**config.mk**
```make
export PLATFORM = asap7
export DESIGN_NAME = branch_resolve_unit
export DESIGN_NICKNAME = d
export VERILOG_FILES = /design/src/rtl/branch_resolve_unit.sv
export SDC_FILE = /design/constraint.sdc
export NUM_CORES = 1
export LEC_CHECK = 0
export ABC_AREA = 1
export BUFFER_PORTS_ARGS = -buffer_cell BUFx2_ASAP7_75t_R
export CORE_MARGIN = 1
export CORE_UTILIZATION = 30
export CORNER = TC
export DETAILED_ROUTE_END_ITERATION = 7
export SLEW_MARGIN = 20
export SYNTH_ARGS = -nofsm -noshare
export SYNTH_HDL_FRONTEND = slang
export SYNTH_SLANG_ARGS = --single-unit
```
**constraint.sdc**
```tcl
# times in ps, capacitances in fF
create_clock -name clk -period 1190 [get_ports clk]
set_input_delay 119 -clock clk [delete_from_list [all_inputs] [get_ports clk]]
set_output_delay 119 -clock clk [all_outputs]
set_load 2 [all_outputs]
```
**src/rtl/branch_resolve_unit.sv**
```systemverilog
// Branch resolve unit: registered RV32I branch compare and mispredict check.
// Trains a direct-mapped 2-bit counter table and keeps branch/mispredict perf counters.
module branch_resolve_unit #(
    parameter int WIDTH     = 32,
    parameter int BHT_DEPTH = 64,
    parameter int CNT_W     = 32
) (
    input  logic             clk,
    input  logic             rst,
    input  logic             stall,
    input  logic             flush,
    input  logic             req_valid,
    input  logic [2:0]       cmpop,
    input  logic [WIDTH-1:0] rs1,
    input  logic [WIDTH-1:0] rs2,
    input  logic [WIDTH-1:0] pc,
    input  logic             pred_taken,
    output logic             res_valid,
    output logic             br_en,
    output logic             mispredict,
    input  logic [WIDTH-1:0] lookup_pc,
    output logic             lookup_taken,
    output logic [CNT_W-1:0] branch_count,
    output logic [CNT_W-1:0] mispred_count
);

    localparam int IDX_W = $clog2(BHT_DEPTH);

    typedef enum logic [2:0] {
        F3_BEQ  = 3'b000,
        F3_BNE  = 3'b001,
        F3_BLT  = 3'b100,
        F3_BGE  = 3'b101,
        F3_BLTU = 3'b110,
        F3_BGEU = 3'b111
    } branch_funct3_t;

    logic [1:0]       bht [BHT_DEPTH];
    logic             outcome;
    logic             legal;
    logic             accept;
    logic             mis_now;
    logic [IDX_W-1:0] upd_idx;
    logic [IDX_W-1:0] lkp_idx;
    logic [1:0]       cur_ctr;
    logic [1:0]       nxt_ctr;
    logic             unused_bits;

    assign accept  = req_valid & ~stall & ~flush;
    assign upd_idx = pc[IDX_W+1:2];
    assign lkp_idx = lookup_pc[IDX_W+1:2];
    assign mis_now = outcome ^ pred_taken;
    assign cur_ctr = bht[upd_idx];

    // Read-old lookup: reflects table contents before this cycle's update.
    assign lookup_taken = bht[lkp_idx][1];

    // Only the index bits of the PCs are used; fold the rest away.
    assign unused_bits = ^{pc, lookup_pc};

    // Decode funct3 and evaluate the comparison; reserved encodings never branch.
    always_comb begin
        outcome = 1'b0;
        legal   = 1'b1;
        unique case (cmpop)
            F3_BEQ:  outcome = (rs1 == rs2);
            F3_BNE:  outcome = (rs1 != rs2);
            F3_BLT:  outcome = ($signed(rs1) < $signed(rs2));
            F3_BGE:  outcome = ($signed(rs1) >= $signed(rs2));
            F3_BLTU: outcome = (rs1 < rs2);
            F3_BGEU: outcome = (rs1 >= rs2);
            default: legal = 1'b0;
        endcase
    end

    // Saturating step of the indexed counter toward the resolved direction.
    always_comb begin
        nxt_ctr = cur_ctr;
        if (outcome) begin
            if (cur_ctr != 2'b11) nxt_ctr = cur_ctr + 2'b01;
        end else begin
            if (cur_ctr != 2'b00) nxt_ctr = cur_ctr - 2'b01;
        end
    end

    // Result registers and perf counters; flush wins over stall, reset over all.
    always_ff @(posedge clk) begin
        if (rst) begin
            res_valid     <= 1'b0;
            br_en         <= 1'b0;
            mispredict    <= 1'b0;
            branch_count  <= '0;
            mispred_count <= '0;
        end else if (flush) begin
            res_valid  <= 1'b0;
            br_en      <= 1'b0;
            mispredict <= 1'b0;
        end else if (!stall) begin
            if (req_valid) begin
                res_valid     <= 1'b1;
                br_en         <= outcome;
                mispredict    <= mis_now;
                branch_count  <= branch_count + CNT_W'(1);
                mispred_count <= mispred_count + CNT_W'(mis_now);
            end else begin
                res_valid  <= 1'b0;
                br_en      <= 1'b0;
                mispredict <= 1'b0;
            end
        end
    end

    // Branch history table: single-cycle read-modify-write on accepted legal branches.
    always_ff @(posedge clk) begin
        if (rst) begin
            for (int i = 0; i < BHT_DEPTH; i++) begin
                bht[i] <= 2'b01;
            end
        end else if (accept && legal) begin
            bht[upd_idx] <= nxt_ctr;
        end
    end

endmodule

```
# Word level (Yosys, flattened, before mapping)
# Memories as Yosys holds them, arrays and structs flattened.
# Index checks and enable logic that the tools add are counted.
[op_classes]
addsub = 4
magnitude_cmp = 4
eq_ne = 8
n_mux = 16
n_bitwise = 5
n_reduce_logical = 7
[op_table]
columns = ["operator", "count"]
rows = [
  ["greater-or-equal comparator 32 bit", 2],
  ["< comparator 32 bit", 2],
  ["adder 32 x 1 -> 32 bit", 1],
  ["adder 32 x 1 -> 32 bit, second input constant", 1],
  ["equality test 32 bit", 1],
  ["inequality test 32 bit", 1],
  ["equality test 3 bit, second input constant", 4],
  ["2-to-1 mux 1 bit", 10],
  ["2-to-1 mux 2 bit", 4],
  ["2-to-1 mux 6 bit", 1],
  ["one-hot mux 1 bit (6 select lines)", 1],
  ["OR reduction 6 bit", 1],
  ["OR reduction 2 bit", 2],
  ["equality test 3 x 1 -> 1 bit, second input constant", 1],
  ["logical NOT 3 bit", 1],
  ["AND reduction 3 bit", 1],
  ["adder 2 x 1 -> 2 bit, second input constant", 1],
  ["bitwise AND 1 bit", 2],
  ["inequality test 2 bit, second input constant", 1],
  ["NOT 1 bit", 2],
  ["nonzero test 2 bit", 1],
  ["subtractor 2 x 1 -> 2 bit, second input constant", 1],
  ["logical AND 1 bit", 1],
  ["XOR 1 bit", 1],
]
[word_totals]
register_bits = 67
ramBits = 128
input_bits = 137
output_inout_bits = 68
word_cells = 50
memories = 1
[mem_list]
columns = ["name", "depth", "word_bits", "rd", "rd_clocked_by_memory_dff", "wr", "line_no", "text"]
rows = [
  ["bht", 64, 2, 2, 0, 64, "38", "logic [1:0] bht [BHT_DEPTH];"],
]

# Longest topological paths before layout
# Gate-level depths: netlist of run 1.
[depth]
ltp_word = 9
ltp_mapped = 20
mapped_depth_nobuf = 20

# Worst setup path after synthesis of run 1
# No wires, ideal clock.
[synth_path]
kind = "input to register"
start = "input port rs2[22]"
end = "register mispred_count[28]"
setup_time_ps = 20.5
t_arrival_ps = 473.7
required_time_ps = 1169.5
slack_ps = 695.8
cell_stages = 16
path_buffers = 0
path_cell_list = "XNOR2x2 > NAND2x2 > INVx2 > NAND2x2 > NOR2x2 > NAND2x2 > AOI21x1 > OAI21x1 > OAI21x1 > NAND3x1 > AOI21x1 > NAND3x2 > NOR2x2 > NAND3x1 > OAI21x1 > NOR2x2"
[synth_between]
elab_chain_cells = 4
word_cells_on_any_way = 9
classes_between = "add/sub (1); order compare (4); eq/ne (2); mux (1); bitwise (1)"
[synth_rtl]
columns = ["element", "line_no", "text"]
rows = [
  ["from (decl)", "15", "input logic [WIDTH-1:0] rs2,"],
  ["greater-or-equal comparator 32 bit (tied with other cells)", "71", "F3_BGEU: outcome = (rs1 >= rs2);"],
  ["one-hot mux 1 bit (6 select lines) (*)", "65", "unique case (cmpop)"],
  ["XOR 1 bit (*)", "52", "assign mis_now = outcome ^ pred_taken;"],
  ["adder 32 x 1 -> 32 bit (*)", "104", "mispred_count <= mispred_count + CNT_W'(mis_now);"],
  ["to (signal assigned)", "104", ""],
  ["to (decl)", "24", "output logic [CNT_W-1:0] mispred_count"],
]
# Every way passes the cells marked *; elsewhere a longest branch is shown, timed or not.
# A chain may end at the register's enable or synchronous reset.

# Worst setup path in the final report of run 1
[layout_path]
start = "input port lookup_pc[2]"
end = "output port lookup_taken"
[layout_between]
elab_chain_cells = 1
[layout_rtl]
columns = ["element", "line_no", "text"]
rows = [
  ["from (decl)", "21", "input logic [WIDTH-1:0] lookup_pc,"],
  ["memory (64 x 2 bit)", "--", ""],
  ["to (decl)", "22", "output logic lookup_taken,"],
]
# No other way between the ends.

==> metrics.cfg, run 1 <==
[cells_and_area]
final_util_pct=33.2
instances_no_fill=1932
n_antenna_cell=0
layout-drive-gt1-share_pct=26.0
multiInputGateArea_um2=112
syn_to_final_growth_pct=10.1
nets=1872
fin_area_um2=206
seqCellArea_um2=56.9
fillers=2922

[placed_design]
post-place-cells=1900
place.gp.congestion=0.565
port_buffers=152
place_area_um2=198
dp_hpwl_mm=3.19
place_ws_ps=430

[cts]
post_cts_resized=0
clk_pin_slew_ps=14
cts_setup_buffers=0
clock_latency_ps=84
hold_buffers=0
cts_sinks=195
clock_path_buffers=2
cts_tree=done
cts.htree.levels=4
numCtsBuffers=17
clockRootBuffer=BUFx8

[power_and_ir_drop]
power.share.clock_pct=43.0
power_uw=468
p_per_area_mw_per_mm2=2270
internal_power_uw=334
combPwrFrac_pct=15.2
p_leak_nw=188
swShare_pct=28.6
ir_worst_vdd_mv=1.38
p_sw_uw=134
seqPwrFrac_pct=41.8

[critical_path]
path_class=input port to primary output
crit_arrival_ps=595
critPathMaxFanout=47
cp-end-kind=primary output
crit_required_ps=1071
crit_top_cell=OA21x2
crit_slowest_cell=INVx1
cp_slowest_stage_delay_ps=139
startpoint_type=input port
cp_cell_sequence=BUFx2 -> INVx1 -> OA21x2 -> OA21x2 -> AO21x1 -> OA21x2 -> OA21x2 -> OR3x1 -> AO32x1 -> BUFx2

[die]
start_util_pct=30.2
dieWidth_um=27.0
core.rowCount=92
core-area_um2=620
die_h_um=27.0
io_pins=205
die-area_um2=728

[sta]
whs_ps=53.3
setup-tns-final_ps=0
hold_viol=0
fin_skew_ps=9.69
period_share_pct=60.0
fmax_mhz=1400
finalSetupViolCount=0
worstMarginPinSlew_ps=233
timing.slew.headroom_pct=27.1
fin_crit_ps=714
fin_ws_ps=476
rsz0062_at_grt=false
drv_slew=0

[logic_synthesis]
synth_cells=1624
synthArstFlopShare_pct=0
synth_nets=1761
netlist.area_leader.share_pct=30.4
synthMostInstantiatedCell=INVx1
syn-cell-area_um2=187
yosys.cell_types.count=45
yosysSeqAreaShare_pct=30.4
synth.avg_cell_area_um2=0.115
yosys_most_used_dff=DFFHQNx1
synthTopCellsByCount=INVx1 (269), DFFHQNx1 (195), NOR2x1 (137), AND3x1 (132), AOI21x1 (114)
ys_ff_latch=195
yosysTopAreaCell=DFFHQNx1
yosysWarnings=1
ys_top_cells_by_area=DFFHQNx1 (30%), AOI21x1 (7.1%), OAI21x1 (6.4%)

[route]
routed_via_density=7.32
drt-total-wl_mm=4.44
ant_nets=0
dr.first_iter.drc_count=194
top_layer_used=M5
drc=0
wl_m3_mm=2.16
wl_m2_mm=1.75
route.vias.total=14100
wl_m4_um=436
first_pass_iters=4
wire_per_inst_um=2.30

[outcome]
outcome=finished clean

[hold_path]
hold_path_class=register to register

[global_route]
grt-ovfl-total=0
grt_use_total_pct=7.39
grt_first_pass_wirelength_mm=6.88
grt_max_degree=65
grt_pass1_vias=13500

[flow_run]
maxCapViolCount=0

## worst max-delay path, delay by kind of cell
kind / cells / cell delay (ps)
AND/OR/NAND/NOR: 1 / 30
buffers and inverters: 3 / 254
AO/OA/AOI/OAI: 6 / 174
## flip-flops by register name, summed over array words and instances (netlist names)
name and flops:
bht 128, mispred_count 32, br_en 1, branch_count 32, mispredict 1, res_valid 1
## cells in the final DEF (no fill, tap or decap), types with 27 or more instances in the layout
cell | netlist | routed
INVx1 | 269 | 268
DFFHQNx1 | 195 | 195
BUFx2 | 46 | 153
NOR2x1 | 137 | 137
AND3x1 | 132 | 132
AOI21x1 | 114 | 114
OAI21x1 | 103 | 103
AND2x2 | 94 | 94
NAND2x1 | 93 | 93
OR3x1 | 82 | 82
AO21x1 | 79 | 79
OA21x2 | 49 | 49
XNOR2x2 | 27 | 27
## power by group through the flow
| stage | combinational (mW) | clock, mW | sequential, mW |
|---|---|---|---|
| after floorplan | 0.0617 | 0 | 0.202 |
| after CTS | 0.0717 | 0.203 | 0.196 |
| after detailed placement | 0.0716 | 0 | 0.202 |
| after global placement | 0.0713 | 0 | 0.202 |
| final | 0.0713 | 0.201 | 0.196 |
| after global routing | 0.0747 | 0.209 | 0.195 |
## final timing paths
kind	startpoint	endpoint	slack (ps)	depth (start not counted)
max	lookup_pc[2]	lookup_taken	476	10
min	mispredict$_SDFFE_PP0N_	mispredict$_SDFFE_PP0N_	53	1
max reg2reg	bht[16][0]$_SDFFCE_PN1P_	bht[57][0]$_SDFFCE_PN1P_	701	11
min reg2reg	mispredict$_SDFFE_PP0N_	mispredict$_SDFFE_PP0N_	53	1
## layout make-up
class                           count  area share (%)
Tap cell                          184            2.60
Sequential cell                   195            27.6
Timing Repair Buffer              158            5.63
Multi-Input combinational cell   1078            54.2
Clock buffer                       23            3.02
Clock inverter                      9           0.694
Inverter                          285            6.21
## logic make-up (layout without fill, tap and decap cells)
| group | count (synthesis) | after routing | synth area share [%] |
|---|---|---|---|
| AOI/OAI and AO/OA | 409 | 409 | 24.9 |
| xor gates and xnor gates | 34 | 34 | 2.93 |
| adders and majority gates | 5 | 5 | 0.350 |
| buffers and inverters | 351 | 475 | 9.93 |
| DFF | 195 | 195 | 30.4 |
| and+or+nand+nor | 630 | 630 | 31.6 |
## routing by layer
metal  vias to the layer above  global-route usage, %
M7                           -                      0
M6                           0                      0
M5                           0                   1.68
M4                         107                   2.49
M3                         779                   15.0
M2                        7690                   16.8
M1                        5573                      -
(Power assumes the default switching activity.)
==> run 2, diff against run 1 <==
- clock period: 1190 -> 650 ps (I/O delays scaled with it)
==> metrics.cfg, run 2 (synthesis results as in run 1) <==
[outcome]
outcome=finished clean

[cells_and_area]
final_util_pct=33.8
fin_area_um2=209
top_regs=bht x128, branch_count x32, mispred_count x32
layout_common_cells=INVx1 (268), DFFHQNx1 (195), BUFx2 (152)
n_antenna_cell=0
nets=1891
layout-drive-gt1-share_pct=26.8
largest_register_ffs=128
syn_to_final_growth_pct=11.8
instances_no_fill=1950
largest-register=bht
layout_commonest_cell=INVx1

[power_and_ir_drop]
power_uw=913
combPwrFrac_pct=15.2
ir_worst_vdd_mv=2.47
p_leak_nw=194
power.share.clock_pct=45.5
p_per_area_mw_per_mm2=4360
internal_power_uw=667
p_sw_uw=246
seqPwrFrac_pct=39.3
swShare_pct=26.9

[critical_path]
path_class=input port to primary output
crit_arrival_ps=413
critPathMaxFanout=24
crit_required_ps=585
crit_slowest_cell=INVx1
cp-end-kind=primary output
cp_cell_sequence=BUFx2 -> INVx1 -> AO21x1 -> AOI21x1 -> AO21x1 -> OA21x2 -> OA21x2 -> OR3x1 -> AO32x1 -> BUFx2
startpoint_type=input port
cp_slowest_stage_delay_ps=99

[cts]
numCtsBuffers=17
cts_setup_buffers=0
clk_pin_slew_ps=14
cts_tree=done
post_cts_resized=0
hold_buffers=0
clockRootBuffer=BUFx8
cts.htree.levels=4
clock_path_buffers=2
cts_sinks=195
clock_latency_ps=82

[sta]
finalSetupViolCount=0
period_share_pct=73.5
setup-tns-final_ps=0
worstMarginPinSlew_ps=209
fmax_mhz=2090
hold_viol=0
drv_slew=0
fin_ws_ps=172
fin_crit_ps=478
fin_skew_ps=8.25
timing.slew.headroom_pct=34.8
whs_ps=25.8
rsz0062_at_grt=false

[route]
first_pass_iters=4
routed_via_density=7.26
wire_per_inst_um=2.30
drc=0
drt-total-wl_mm=4.49
ant_nets=0
route.vias.total=14200
dr.first_iter.drc_count=176

[die]
core-area_um2=620
dieWidth_um=27.0
die_h_um=27.0
die-area_um2=728
io_pins=205
start_util_pct=30.2
core.rowCount=92

[global_route]
grt_use_total_pct=7.45
grt_first_pass_wirelength_mm=6.93
grt_pass1_vias=13500
grt_max_degree=65
grt-ovfl-total=0

[placed_design]
port_buffers=152
place.gp.congestion=0.569
post-place-cells=1919
place_ws_ps=104
place_area_um2=200
dp_hpwl_mm=3.26

[flow_run]
maxCapViolCount=0

[hold_path]
hold_path_class=input port to register

==> run 2: cell count changes in the layout (fill, tap and decap cells not counted) <==
cell | before | now
BUFx4f | 2 | 1
INVx6 | 2 | 0
BUFx2 | 153 | 152
BUFx24 | 0 | 4
BUFx10 | 3 | 2
BUFx3 | 6 | 18
BUFx6f | 0 | 7
==> run 2: power groups by stage <==
stage                     Clock [mW]  Sequential [mW]  Combinational, mW
after floorplan                    0            0.369              0.113
after global placement             0            0.369              0.139
after detailed placement           0            0.369              0.139
after CTS                      0.421            0.358              0.139
after global routing           0.432            0.357              0.145
final                          0.416            0.358              0.139
==> run 2: layout make-up <==
type	count	area, um2
fillers	2882	410
multi-input cells	1078	112
flip-flops and latches	195	56.9
repair buffers	177	13.7
inverters	285	12.8
clock buffers	24	7.58
well taps	184	5.37
clock inverters	7	1.20
==> run 2: final timing paths <==
path / from / to / slack (ps) / cells past startpoint
max: lookup_pc[3] / lookup_taken / 172 / 10
min: flush / mispredict$_SDFFE_PP0N_ / 26 / 3
min reg2reg: mispred_count[8]$_SDFFE_PP0P_ / mispred_count[8]$_SDFFE_PP0P_ / 54 / 1
max reg2reg: branch_count[1]$_SDFFE_PP0P_ / branch_count[20]$_SDFFE_PP0P_ / 252 / 13
==> run 2: routing by layer <==
layer  vias to the layer above  wire length [um]  GRT usage, %
M1                        5609                 -             -
M2                        7723              1780          17.0
M3                         723              2200          15.2
M4                         107               407          2.25
M5                           0               106          1.81
M6                           0                 0             0
M7                           -                 0             0
==> run 2: critical path, delay by kind of cell <==
kind / cells / cell delay, ps
buffers and inverters: 3 / 153
AOI/OAI and AO/OA: 6 / 156
and+or+nand+nor: 1 / 32
==> run 3, diff against run 2 <==
- clock period: 650 -> 480 ps (I/O delays scaled with it)
==> metrics.cfg, run 3 (synthesis results as in run 1) <==
[cts]
cts_sinks=195
clockRootBuffer=BUFx8
numCtsBuffers=17
clk_pin_slew_ps=14
clock_latency_ps=85
post_cts_resized=0
clock_path_buffers=2
cts.htree.levels=4
cts_tree=done
hold_buffers=0
cts_setup_buffers=0

[die]
start_util_pct=30.2
dieWidth_um=27.0
io_pins=205
core.rowCount=92
die-area_um2=728
die_h_um=27.0
core-area_um2=620

[power_and_ir_drop]
seqPwrFrac_pct=39.8
swShare_pct=28.0
p_per_area_mw_per_mm2=5800
internal_power_uw=876
combPwrFrac_pct=15.2
p_leak_nw=194
power_mw=1.22
power.share.clock_pct=45.0
ir_worst_vdd_mv=3.26
p_sw_uw=341

[route]
first_pass_iters=4
drt-total-wl_mm=4.46
route.vias.total=14200
ant_nets=0
routed_via_density=7.27
drc=0
wire_per_inst_um=2.28
dr.first_iter.drc_count=259

[cells_and_area]
layout_common_cells=INVx1 (268), DFFHQNx1 (195), BUFx2 (152)
syn_to_final_growth_pct=12.0
largest_register_ffs=128
largest-register=bht
layout_commonest_cell=INVx1
layout-drive-gt1-share_pct=27.0
final_util_pct=33.8
n_antenna_cell=0
top_regs=bht x128, branch_count x32, mispred_count x32
nets=1895

[outcome]
outcome=finished clean

[flow_run]
maxCapViolCount=0

[critical_path]
crit_required_ps=546
path_class=register to register
cp-end-kind=register
crit_arrival_ps=468
startpoint_type=register
critPathMaxFanout=4

[sta]
fin_crit_ps=402
hold_viol=0
fmax_mhz=2490
fin_skew_ps=10.4
timing.slew.headroom_pct=32.7
setup-tns-final_ps=0
rsz0062_at_grt=false
fin_ws_ps=78.1
period_share_pct=83.7
worstMarginPinSlew_ps=215
finalSetupViolCount=0
drv_slew=0

[placed_design]
dp_hpwl_mm=3.28
place.gp.congestion=0.564
port_buffers=152
place_ws_ps=13.7

[global_route]
grt_use_total_pct=7.41
grt_max_degree=112
grt_first_pass_wirelength_mm=6.89
grt_pass1_vias=13600
grt-ovfl-total=0

[hold_path]
hold_path_class=input port to register

run 3: area by class of cell:
| type | count | area [um2] |
|---|---|---|
| Clock buffer | 22 | 6.94 |
| Clock inverter | 10 | 1.72 |
| Fill cell | 2926 | 410 |
| Inverter | 285 | 12.8 |
| Multi-Input combinational cell | 1078 | 112 |
| Sequential cell | 195 | 56.9 |
| Tap cell | 184 | 5.37 |
| Timing Repair Buffer | 181 | 14.2 |
run 3: worst max-delay path: stages (launching register included):
cell	delay [ps]
DFFHQNx1	65
NOR2x1	22
NAND2x1	18
NOR2x1	18
NAND2x1	19
NOR2x1	19
AND2x2	27
NAND2x1	17
NOR2x1	22
AND3x1	37
AND3x1	41
AND3x1	33
AO21x1	19
OA211x2	26
run 3: power by group through the flow:
stage               Sequential, mW  Clock, mW  Combinational, mW
floorplan                    0.500          0              0.153
global placement             0.500          0              0.184
detailed placement           0.500          0              0.185
CTS                          0.485      0.552              0.185
global route                 0.484      0.568              0.193
finish                       0.485      0.547              0.184
run 3: worst paths after layout:
check	from	to	slack (ps)	cells past startpoint
min	flush	mispredict$_SDFFE_PP0N_	10	3
min reg2reg	mispredict$_SDFFE_PP0N_	mispredict$_SDFFE_PP0N_	53	1
max	branch_count[1]$_SDFFE_PP0P_	branch_count[20]$_SDFFE_PP0P_	78	13
max reg2reg	branch_count[1]$_SDFFE_PP0P_	branch_count[20]$_SDFFE_PP0P_	78	13
run 3: through the flow:
stage	hold slack, ps	area (um2)	cells
after floorplan	50.8	187	1624
after global placement	52.9	201	1923
after detailed placement	53.2	201	1923
after CTS	3.34	210	1955
after global routing	5.92	210	1955
final	9.56	210	1955
run 3: routing by layer:
metal  global-route usage, %  wire length (um)  up-vias
M7                         0                 0        -
M6                         0                 0        0
M5                      1.65                97        0
M4                      2.32               446      104
M3                      15.1              2170      761
M2                      16.9              1750     7726
M1                         -                 -     5619
